### src/rtl/fifo_rd_adapter_pkg.sv
// Shared types and constants for the FIFO read-side adapter.
// The buffer presents Dataout exactly RD_LAT cycles after an accepted Rden.
package fifo_rd_adapter_pkg;

  localparam int DEF_DATA_W = 32;
  localparam int DEF_CNT_W  = 16;
  localparam int RD_LAT     = 1;

  typedef enum logic [1:0] {
    ST_IDLE  = 2'd0,
    ST_RUN   = 2'd1,
    ST_FLUSH = 2'd2
  } state_t;

  typedef struct packed {
    state_t     state;
    logic [1:0] occupancy;
    logic       inflight;
  } dbg_t;

  // A read may be issued only if the word it returns is guaranteed a skid slot.
  function automatic logic has_room(input logic [1:0] occupancy,
                                    input logic       inflight,
                                    input logic       pop);
    logic [2:0] committed;
    committed = {1'b0, occupancy} + {2'b00, inflight} - {2'b00, pop};
    return committed < 3'd2;
  endfunction

endpackage

### src/rtl/fifo_rd_adapter_skid_buf2.sv
// Two-entry register FIFO that absorbs words already requested from the buffer
// while the downstream consumer is stalled.
module skid_buf2
  import fifo_rd_adapter_pkg::*;
#(
  parameter int DATA_W = DEF_DATA_W
) (
  input  logic              clk,
  input  logic              rst_n,
  input  logic              clear,
  input  logic              push,
  input  logic [DATA_W-1:0] push_data,
  input  logic              pop,
  output logic [DATA_W-1:0] head_data,
  output logic [1:0]        occupancy
);

  logic [DATA_W-1:0] mem [2];
  logic              head;
  logic              tail;
  logic              do_push;
  logic              do_pop;

  assign do_pop  = pop && (occupancy != 2'd0) && !clear;
  assign do_push = push && !clear && ((occupancy != 2'd2) || do_pop);

  always_ff @(posedge clk or negedge rst_n) begin
    if (!rst_n) begin
      mem[0]    <= '0;
      mem[1]    <= '0;
      head      <= 1'b0;
      tail      <= 1'b0;
      occupancy <= 2'd0;
    end else if (clear) begin
      head      <= 1'b0;
      tail      <= 1'b0;
      occupancy <= 2'd0;
    end else begin
      if (do_push) begin
        mem[tail] <= push_data;
        tail      <= ~tail;
      end
      if (do_pop) begin
        head <= ~head;
      end
      occupancy <= occupancy + {1'b0, do_push} - {1'b0, do_pop};
    end
  end

  // Head register is only rewritten by a push into the other slot, so it stays put under stall.
  assign head_data = mem[head];

endmodule

### src/rtl/fifo_rd_adapter.sv
// Read-side master for the 32-bit FIFO/LIFO buffer: issues Rden against Empty,
// captures Dataout one cycle later and presents it as a valid/ready stream.
module fifo_rd_adapter
  import fifo_rd_adapter_pkg::*;
#(
  parameter int DATA_W = DEF_DATA_W,
  parameter int CNT_W  = DEF_CNT_W
) (
  input  logic              Clk,
  input  logic              Rst,
  input  logic              Enable,
  input  logic              Flush,
  input  logic              Empty,
  input  logic [DATA_W-1:0] Fifo_data,
  output logic              Rden,
  output logic [DATA_W-1:0] Out_data,
  output logic              Out_valid,
  input  logic              Out_ready,
  output logic [CNT_W-1:0]  Rd_count,
  output logic              Busy,
  output dbg_t              Dbg
);

  // Stream handshake: a word moves on every rising Clk where Out_valid and
  // Out_ready are both high; Out_data is held while Out_valid=1 and Out_ready=0.

  state_t            state;
  state_t            state_next;
  logic [RD_LAT-1:0] rd_pipe;
  logic              inflight;
  logic [1:0]        occupancy;
  logic              pop;
  logic              capture;
  logic              clear;

  assign inflight  = rd_pipe[RD_LAT-1];
  assign pop       = Out_valid & Out_ready;
  assign clear     = (state == ST_FLUSH);
  assign capture   = inflight & ~clear;
  assign Out_valid = (occupancy != 2'd0) && (state != ST_FLUSH);
  assign Busy      = (state != ST_IDLE) || (occupancy != 2'd0);
  assign Rden      = (state == ST_RUN) && !Empty && has_room(occupancy, inflight, pop);

  always_ff @(posedge Clk or negedge Rst) begin
    if (!Rst) begin
      state <= ST_IDLE;
    end else begin
      state <= state_next;
    end
  end

  always_comb begin
    state_next = state;
    case (state)
      ST_IDLE: begin
        if (Flush) begin
          state_next = ST_FLUSH;
        end else if (Enable) begin
          state_next = ST_RUN;
        end
      end
      ST_RUN: begin
        if (Flush) begin
          state_next = ST_FLUSH;
        end else if (!Enable) begin
          state_next = ST_IDLE;
        end
      end
      ST_FLUSH: begin
        // Stay until the last requested word has landed and been dropped.
        if (!inflight && !Flush) begin
          state_next = ST_IDLE;
        end
      end
      default: state_next = ST_IDLE;
    endcase
  end

  always_ff @(posedge Clk or negedge Rst) begin
    if (!Rst) begin
      rd_pipe  <= '0;
      Rd_count <= '0;
    end else begin
      rd_pipe <= RD_LAT'(Rden);
      if (Rden) begin
        Rd_count <= Rd_count + CNT_W'(1);
      end
    end
  end

  skid_buf2 #(
    .DATA_W(DATA_W)
  ) u_skid (
    .clk      (Clk),
    .rst_n    (Rst),
    .clear    (clear),
    .push     (capture),
    .push_data(Fifo_data),
    .pop      (pop),
    .head_data(Out_data),
    .occupancy(occupancy)
  );

  assign Dbg.state     = state;
  assign Dbg.occupancy = occupancy;
  assign Dbg.inflight  = inflight;

endmodule

### config.mk
export PLATFORM = ihp-sg13g2
export DESIGN_NAME = fifo_rd_adapter
export DESIGN_NICKNAME = d
export VERILOG_FILES = /design/src/rtl/fifo_rd_adapter_pkg.sv /design/src/rtl/fifo_rd_adapter_skid_buf2.sv /design/src/rtl/fifo_rd_adapter.sv
export SDC_FILE = /design/constraint.sdc
export NUM_CORES = 1
export LEC_CHECK = 0
export ABC_AREA = 0
export BUFFER_PORTS_ARGS = -buffer_cell sg13g2_buf_2
export CORE_MARGIN = 22
export CORE_UTILIZATION = 46
export DETAILED_ROUTE_END_ITERATION = 6
export GPL_ROUTABILITY_DRIVEN = 0
export GPL_TIMING_DRIVEN = 0
export PLACE_DENSITY = 0.68
export SETUP_SLACK_MARGIN = 0.05
export SLEW_MARGIN = 10
export SYNTH_ARGS = -nofsm -noshare
export SYNTH_HDL_FRONTEND = slang
export SYNTH_SLANG_ARGS = --single-unit
export TNS_END_PERCENT = 20
### constraint.sdc
create_clock -name Clk -period 3.45 [get_ports Clk]
set_input_delay 0.345 -clock Clk [delete_from_list [all_inputs] [get_ports Clk]]
set_output_delay 0.345 -clock Clk [all_outputs]
set_load 0.02 [all_outputs]
==> summary.txt, run 1 <==
Clocking
  • CTS tree: done
  • CTS Buf Count: 17
  • CTS root buf: buf_4
  • CTS Buffer Depth: 2
  • Post-CTS setup repair buffer count: 0
  • CTS Sinks: 87
  • CTS resizes: 0
  • Clock latency on the worst-skew pair: 340 ps
  • H-tree level count: 4
  • Hold-fix buffers at CTS: 0
  • Clk slew on worst S/H paths: 30 ps

Finish
  • Area delta synth->final: 21.7%
  • # diodes: 0
  • Core Util, Final: 56.6%
  • Fillers: 771
  • Final #Nets: 442
  • Share of layout cells above drive strength 1: 29.4%

Timing
  • TNS Setup: 0 ps
  • Fmax: 565 MHz
  • Slew HR: 89.7%
  • Final Skew: 2.43 ps
  • Setup-failing EPs final: 0
  • Worst Tran Pin Value: 257 ps
  • RSZ-0062 raised after global routing: no
  • Slew Viols, Final: 0
  • Fin crit share: 51.3%
  • Max-fanout violation count: 1
  • Final hold viol count: 0
  • Fin Hold WS: 133 ps
  • Tmin final: 1770 ps

Critical path
  • Crit. Startpoint: u_skid.head
  • Worst EP required: 3110 ps
  • CP peak stage delay: 250 ps
  • Most common cell on crit path: buf_1
  • Critical path, cell by cell: buf_1, buf_1, buf_1, mux2_1, buf_2
  • Worst-path fanout max: 8
  • Startpoint class of the critical path: flop
  • Slowest CP cell: buf_1
  • Critical path arrival: 1430 ps
  • RR Startpoint: u_skid.occupancy[0]
  • Critical Path End Type: output pin
  • Crit path kind: reg2out

Yosys
  • Unique masters post-synth: 27
  • Synth Warn #: 1
  • Seq/Total Area, Yosys: 62.1%
  • Synth area leaders: dfrbpq_1 (62%), mux2_1 (25%), xnor2_1 (3.0%)
  • Most common cell in the netlist: mux2_1
  • Flops & latches, synth: 87
  • Post-Syn Area: 6860 um2
  • Mapped Nets: 302
  • Post-synth top area cell: dfrbpq_1
  • Share of the synthesized area in the top cell type: 62.1%
  • Avg Cell Area, Syn: 26.0 um2
  • Gate Count Post-Synth: 264
  • Ys flop type: dfrbpq_1
  • Synth top cells by count: mux2_1 (96), dfrbpq_1 (87), xnor2_1 (14)

Pwr
  • Pleak: 454 nW
  • PD cells: 307 nW/um2
  • Maximum vdd drop: 0.00322 V

Global route
  • Total track usage: 6.35%
  • Largest net degree at the start of global routing: 17
  • Vias in the first global route: 2836
  • Initial antenna violation count: 0
  • GR Overflow Total: 0
  • First-pass GRT wire length: 19500 um

Die
  • # Taps: 0
  • Chip width: 166 um
  • Initial Utilization: 46.5%
  • I/O pin cnt: 94
  • Die footprint: 27600 um2
  • # rows: 32
  • Chip height: 166 um
  • Core area: 14700 um2

Min path
  • Min-Delay Path Class: in2reg
  • Hold Crit Start: Flush

Detailed routing
  • Drt drc: 0
  • Routed Antenna Nets: 0
  • DRT Pass-1 Iters: 4
  • Via density: 5.98
  • DR WL/cell: 30.8 um
  • Metal3 wire len: 6150 um
  • Detailed Route Iter0 Violations: 105
  • Routed wl Metal4: 77 um
  • WL Metal2: 6440 um
  • Via count: 2457
  • Total wire length: 12700 um

Placement
  • Buffers on Ports: 93
  • Post-DP HPWL: 9890 um

Run status
  • Outcome: complete, but fails checks
  • Violated checks: max-fanout violations

Job
  • Maxcap violations: 0
per-layer routing:
layer	up-vias	GRT usage [%]	part of all wire, %
Metal4	0	0	0.61
Metal2	1135	14.7	51
Metal5	-	0	0
Metal1	1302	-	-
Metal3	20	11.1	49
state kept, by name, summed over array words and instances (netlist names):
register,count
u_skid.head,1
u_skid.mem,64
u_skid.tail,1
state,2
inflight,1
u_skid.occupancy,2
Rd_count,16
final cells by class:
| type | instances | area [um2] | area share, % |
|---|---|---|---|
| sequential | 87 | 4260 | 51.0 |
| multi-input combinational | 162 | 2470 | 29.6 |
| timing repair buffer | 121 | 1050 | 12.5 |
| clock buffer | 17 | 392 | 4.69 |
| buffer | 12 | 116 | 1.39 |
| clock inverter | 9 | 49.0 | 0.587 |
| inverter | 3 | 16.3 | 0.196 |
cells by family after synthesis:
logic type / synth area share [%]
compound gates: 1.00
xor+xnor: 3.60
buf+inv: 1.93
flops: 62.1
mux: 25.4
simple gates: 6.00
where the power goes:
group / switching (W) / internal [W]
sequential: 0.0000513 / 0.00154
clock: 0.000261 / 0.000358
combinational: 0.000167 / 0.000185
worst paths after layout:
path                                       end  slack [ps]  depth (start not counted)
min in group asynchronous  u_skid.occupancy[1]         320                          2
max reg2reg                     u_skid.mem[27]        1900                          8
max                               Out_data[11]        1680                          5
max in group asynchronous          Rd_count[0]        2570                          4
min                                   state[0]         130                          2
min reg2reg                       Rd_count[15]         290                          1
layout by cell type, fill, tap and decap left out, types with 2 or more instances in the layout:
master / synthesis / final
inv_1: 3 / 12
nand3_1: 5 / 5
a21oi_1: 3 / 3
and4_1: 2 / 2
nor3_1: 2 / 2
nand2_1: 8 / 8
buf_8: 0 / 16
dfrbpq_1: 87 / 87
xor2_1: 3 / 3
buf_1: 5 / 33
xnor2_1: 14 / 14
nor2_1: 8 / 8
nand2b_1: 3 / 3
mux2_1: 96 / 96
buf_2: 4 / 97
nand4_1: 5 / 5
buf_4: 3 / 4
o21ai_1: 3 / 3
worst max-delay path: cells and delay by family (launching register included):
kind,cells,cell delay (ps)
flops,1,170
buf+inv,4,670
mux,1,240
metrics by stage:
stage                     instances  setup WS (ps)  area [um2]  power (W)
final                           411           1680        8350    0.00256
after detailed placement        385           1890        7910    0.00197
after CTS                       411           1640        8350    0.00259
after floorplan                 264           2190        6860    0.00180
after global placement          357           1770        7710    0.00196
after global routing            411           1550        8350    0.00265
(Power assumes the default switching activity.)
==> inputs of run 2 (changes only) <==
- PLACE_DENSITY: 0.68 -> 0.71
- clock period: 3.45 -> 1.5 ns (I/O delays scaled with it)
==> summary.txt, run 2 (synthesized netlist as in run 1, its figures left out) <==
Run status
  • Outcome: complete, but fails checks
  • Violated checks: max-fanout violations

Timing
  • Fin crit share: 90.1%
  • Fmax: 740 MHz
  • Slew Viols, Final: 0
  • Final Skew: 2.95 ps
  • Setup-failing EPs final: 0
  • Final hold viol count: 0
  • RSZ-0062 raised after global routing: yes
  • Tmin final: 1350 ps
  • Max-fanout violation count: 1
  • Slew HR: 90.7%
  • Worst Tran Pin Value: 233 ps

Critical path
  • Worst-path fanout max: 8
  • Critical path arrival: 1200 ps
  • Critical Path End Type: output pin
  • Crit path kind: reg2out
  • Reg2Reg Setup Slack: 160 ps
  • Worst EP required: 1350 ps
  • Startpoint class of the critical path: flop

Clocking
  • H-tree level count: 4
  • CTS Buffer Depth: 2
  • Clk slew on worst S/H paths: 30 ps
  • CTS tree: done
  • CTS Buf Count: 17
  • CTS root buf: buf_4
  • Clock latency on the worst-skew pair: 340 ps
  • CTS Sinks: 87

Detailed routing
  • Max Used Layer: Metal4
  • DR WL/cell: 29.1 um
  • Routed wl Metal4: 44 um
  • Drt drc: 0
  • Via count: 2521
  • Detailed Route Iter0 Violations: 48
  • DRT Pass-1 Iters: 4
  • Routed Antenna Nets: 0
  • Metal3 wire len: 6220 um
  • Via density: 5.69
  • WL Metal2: 6610 um
  • Total wire length: 12900 um

Global route
  • Largest net degree at the start of global routing: 17
  • GR Overflow Total: 0
  • Total track usage: 6.35%
  • Initial antenna violation count: 0
  • Vias in the first global route: 2854
  • First-pass GRT wire length: 19600 um

Placement
  • DP Cell Count: 384
  • Buffers on Ports: 93
  • Placed cell area: 7900 um2
  • Post-DP HPWL: 9770 um

Die
  • Die footprint: 27600 um2
  • I/O pin cnt: 94
  • Initial Utilization: 46.5%
  • Core area: 14700 um2
  • Chip height: 166 um
  • # Taps: 0
  • Chip width: 166 um
  • # rows: 32

Finish
  • Most common cell after layout, fill and taps aside: buf_2
  • Final #Nets: 474
  • Most frequent cells in the layout: buf_2 (108), mux2_1 (96), dfrbpq_1 (87)
  • Largest Register: u_skid.mem
  • Largest register FFs: 64
  • Non-Filler Instances: 443
  • Cell area after layout: 8920 um2
  • Area delta synth->final: 30.0%
  • Regs by FF count: u_skid.mem: 64 flops, Rd_count: 16 flops
  • Share of layout cells above drive strength 1: 31.2%
  • # diodes: 0

Pwr
  • Pleak: 431 nW
  • PD cells: 666 nW/um2
  • Maximum vdd drop: 0.0106 V

Min path
  • Min-Delay Path Class: in2reg

Job
  • Maxcap violations: 0
run 2: changes by cell type in the layout (fill, tap and decap cells not counted), sizes merged:
| cell | before | now |
|---|---|---|
| buf | 150 | 151 |
| dlygate4sd3 | 0 | 31 |
run 2: final timing paths:
path | from | end | cells after the start
min in group asynchronous | Rst | u_skid.mem[50] | 2
worst min-delay path | Fifo_data[15] | u_skid.mem[15] | 2
worst max register to register | u_skid.occupancy[0] | u_skid.mem[39] | 9
max in group asynchronous | Rst | u_skid.mem[43] | 4
worst min register to register | Rd_count[15] | Rd_count[15] | 1
worst max-delay path | u_skid.head | Out_data[11] | 4
run 2: critical path: stages (launching register included):
cell	delay (ps)
dfrbpq_1	270
buf_2	150
buf_4	150
mux2_1	190
buf_2	110
run 2: where the power goes:
part	switching [W]	internal [W]	total (W)
Sequential	0.000119	0.00355	0.00367
Combinational	0.000388	0.000471	0.000859
Clock	0.000590	0.000822	0.00141
Total	0.00110	0.00484	0.00594
run 2: metal layers:
layer | track usage (%) | vias to the layer above
Metal3 | 10.7 | 12
Metal4 | 0 | 0
Metal5 | 0 | -
Metal2 | 15.1 | 1146
Metal1 | - | 1363
run 2: stage by stage:
stage / power (W) / hold WS (ps) / util, % / setup TNS [ps] / setup WS (ps)
after floorplan: 0.00415 / 208 / - / 0 / 237
after CTS: 0.00596 / 0.136 / 58.5 / 0 / 3.16
after detailed placement: 0.00452 / 280 / 53.6 / -1950 / -87.6
after global routing: 0.00615 / 0.104 / 60.5 / 0 / 40.5
final: 0.00594 / 17.0 / 60.5 / 0 / 149
after global placement: 0.00450 / 272 / 52.3 / 0 / 19.1
run 2: timing repair:
item,CTS,global route
pin swaps,1,2
endpoints found under the hold margin,19,21
resized for setup,13,7
hold buffers,15,16
setup buffers,1,2
endpoints found under the setup margin,71,78
run 2: area by class of cell:
type                    instances  area [um2]
clock buffers                  17         392
clock inverters                 9        49.0
multi-input cells             162        2480
plain buffers                  11         114
flip-flops and latches         87        4260
fillers                       738        5830
inverters                       3        16.3
repair buffers                154        1600
==> inputs of run 3 (changes only) <==
- PLACE_DENSITY: 0.71 -> 0.7
- SYNTH_HIERARCHICAL: unset -> 1
==> summary.txt, run 3 <==
Run status
  • Outcome: complete, but fails checks
  • Violated checks: max-fanout violations

Pwr
  • Switching power: 0.00101 W
  • Pleak: 427 nW
  • Clock power share: 25.2%
  • Flop pwr share: 62.5%
  • PD cells: 591 nW/um2
  • Combinational share of power: 12.3%
  • Maximum vdd drop: 0.00976 V
  • Pint: 0.00465 W
  • Switching Share: 17.8%

Timing
  • Worst Tran Pin Value: 237 ps
  • Fin crit share: 91.6%
  • Setup-failing EPs final: 0
  • RSZ-0062 raised after global routing: yes
  • Slew HR: 90.5%
  • Max-fanout violation count: 1
  • Tmin final: 1370 ps
  • Fin Hold WS: 20.2 ps
  • Final Skew: 2.85 ps
  • Fmax: 728 MHz
  • Slew Viols, Final: 0
  • Final hold viol count: 0

Critical path
  • Critical path arrival: 1590 ps
  • Worst-path fanout max: 8
  • Crit path kind: reg2reg
  • FF-to-FF End: u_skid/mem[40]
  • Crit. Startpoint: u_skid/occupancy[0]
  • Critical Path End Type: flop
  • RR Startpoint: u_skid/occupancy[0]
  • Reg2Reg Depth: 10
  • Reg2Reg Setup Slack: 130 ps
  • Startpoint class of the critical path: flop
  • Worst EP required: 1710 ps

Yosys
  • Most common cell in the netlist: mux2_1
  • Post-Syn Area: 7200 um2
  • Mapped Nets: 324
  • Flops & latches, synth: 87
  • Post-synth top area cell: dfrbpq_1
  • Share of the synthesized area in the top cell type: 59.2%
  • Synth top cells by count: mux2_1 (93), dfrbpq_1 (87), xnor2_1 (15)
  • Avg Cell Area, Syn: 25.2 um2
  • Unique masters post-synth: 28
  • Gate Count Post-Synth: 286
  • Synth area leaders: dfrbpq_1 (59%), mux2_1 (23%), xnor2_1 (3.0%)
  • Ys flop type: dfrbpq_1
  • Seq/Total Area, Yosys: 59.2%
  • Synth Warn #: 4

Job
  • Maxcap violations: 0

Detailed routing
  • Via count: 2773
  • Metal3 wire len: 6280 um
  • WL Metal2: 7560 um
  • DR WL/cell: 28.9 um
  • Drt drc: 0
  • Total wire length: 14000 um
  • Routed wl Metal4: 128 um
  • Via density: 5.74
  • DRT Pass-1 Iters: 4
  • Routed Antenna Nets: 0
  • Detailed Route Iter0 Violations: 87

Finish
  • # diodes: 0
  • Area delta synth->final: 32.9%
  • Most common cell after layout, fill and taps aside: buf_2
  • Largest Register: u_skid/mem
  • Fillers: 709
  • Non-Filler Instances: 483
  • Regs by FF count: u_skid/mem: 64 flops, Rd_count: 16 flops
  • Reg area: 4270 um2
  • Multi-input logic area: 2680 um2
  • Largest register FFs: 64
  • Most frequent cells in the layout: buf_2 (101), mux2_1 (93), dfrbpq_1 (83)
  • Final #Nets: 514
  • Share of layout cells above drive strength 1: 32.7%

Global route
  • GR Overflow Total: 0
  • Total track usage: 6.72%
  • Largest net degree at the start of global routing: 17
  • Initial antenna violation count: 0
  • Vias in the first global route: 3061
  • First-pass GRT wire length: 21200 um

Clocking
  • CTS tree: done
  • H-tree level count: 4
  • Clock latency on the worst-skew pair: 340 ps
  • CTS Sinks: 87
  • Clk slew on worst S/H paths: 30 ps
  • CTS Buf Count: 17
  • CTS root buf: buf_4
  • CTS Buffer Depth: 2

Die
  • Die footprint: 28600 um2
  • Chip width: 169 um
  • Initial Utilization: 47.7%
  • # rows: 32
  • I/O pin cnt: 94
  • # Taps: 0
  • Core area: 15100 um2
  • Chip height: 169 um

Placement
  • DP Cell Count: 409
  • Buffers on Ports: 93
  • Post-DP HPWL: 10500 um

Min path
  • Hold path cells: 2
  • Hold path endpoint: u_skid/mem[63]
  • Hold Crit Start: Fifo_data[31]
  • Min-Delay Path Class: in2reg
run 3: cell types whose count changed after synthesis, sizes merged, moves of 2 or more:
cell	change
buf	+3
nor4	-2
and3	+2
nand4	+9
nand2	-8
and4	-2
o21ai	+2
and2	+9
run 3: cell families (layout without fill, tap and decap cells):
group | after synthesis | count (layout) | synth area share, %
AO/OA/AOI/OAI | 11 | 11 | 1.46
XOR/XNOR | 17 | 17 | 3.43
buffers and inverters | 19 | 216 | 3.63
flip-flops | 87 | 87 | 59.2
multiplexers | 96 | 96 | 24.3
AND/OR/NAND/NOR | 56 | 56 | 7.99
run 3: layout make-up:
cell class                      count  share of cell area, %
Sequential cell                    87                   44.6
Multi-Input combinational cell    180                   28.0
Timing Repair Buffer              172                   20.0
Clock buffer                       17                   4.10
Buffer                             14                   2.48
Clock inverter                      9                  0.512
Inverter                            4                  0.284
run 3: worst max-delay path by stage:
stage,to,slack [ps],cells past startpoint
final,u_skid/mem[40],130,10
after detailed placement,u_skid/mem[40],-540,10
after floorplan,u_skid/mem[44],50,8
after global routing,Out_data[0],30,4
after global placement,u_skid/mem[40],-20,8
after CTS,u_skid/mem[40],20,10
run 3: layer usage:
metal   global-route usage (%)  vias to the layer above  part of all wire (%)
Metal1                       -                     1483                     -
Metal2                    16.5                     1274                    54
Metal3                    10.8                       16                    45
Metal4                   0.174                        0                  0.92
Metal5                       0                        -                     0
run 3: power by group through the flow:
stage | logic (W) | clock network, W | registers (W)
floorplan | 0.000345 | 0 | 0.00357
global placement | 0.000628 | 0 | 0.00357
detailed placement | 0.000649 | 0 | 0.00357
CTS | 0.000681 | 0.00145 | 0.00354
global route | 0.000756 | 0.00154 | 0.00355
finish | 0.000694 | 0.00142 | 0.00353
run 3: timing repair:
| item | 4_1_cts | 5_1_grt |
|---|---|---|
| setup buffers | 6 | 13 |
| endpoints found under the hold margin | 22 | 24 |
| hold buffers | 16 | 15 |
| pin swaps | 2 | 3 |
| endpoints found under the setup margin | 89 | 74 |
| gates resized for setup | 24 | 12 |
run 3: per-stage QoR:
step           setup WS [ps]  util (%)  setup TNS, ps  power [W]  cell area, um2
6_report                 126      63.4              0    0.00565            9570
5_1_grt                 30.2      63.4              0    0.00584            9570
4_1_cts                 21.1      60.5              0    0.00567            9130
3_5_place_dp            -539      54.8         -23960    0.00422            8280
3_3_place_gp           -20.9      53.4           -458    0.00419            8060
2_1_floorplan           53.3         -              0    0.00391            7210
run 3: worst max-delay path, cell delays in order, from the launching register on:
cell	delay, ps
dfrbpq_2	210
buf_8	90
nor2_1	50
nor2_2	60
and2_2	120
o21ai_1	130
nor3_2	170
buf_2	130
buf_8	80
buf_16	70
mux2_1	160
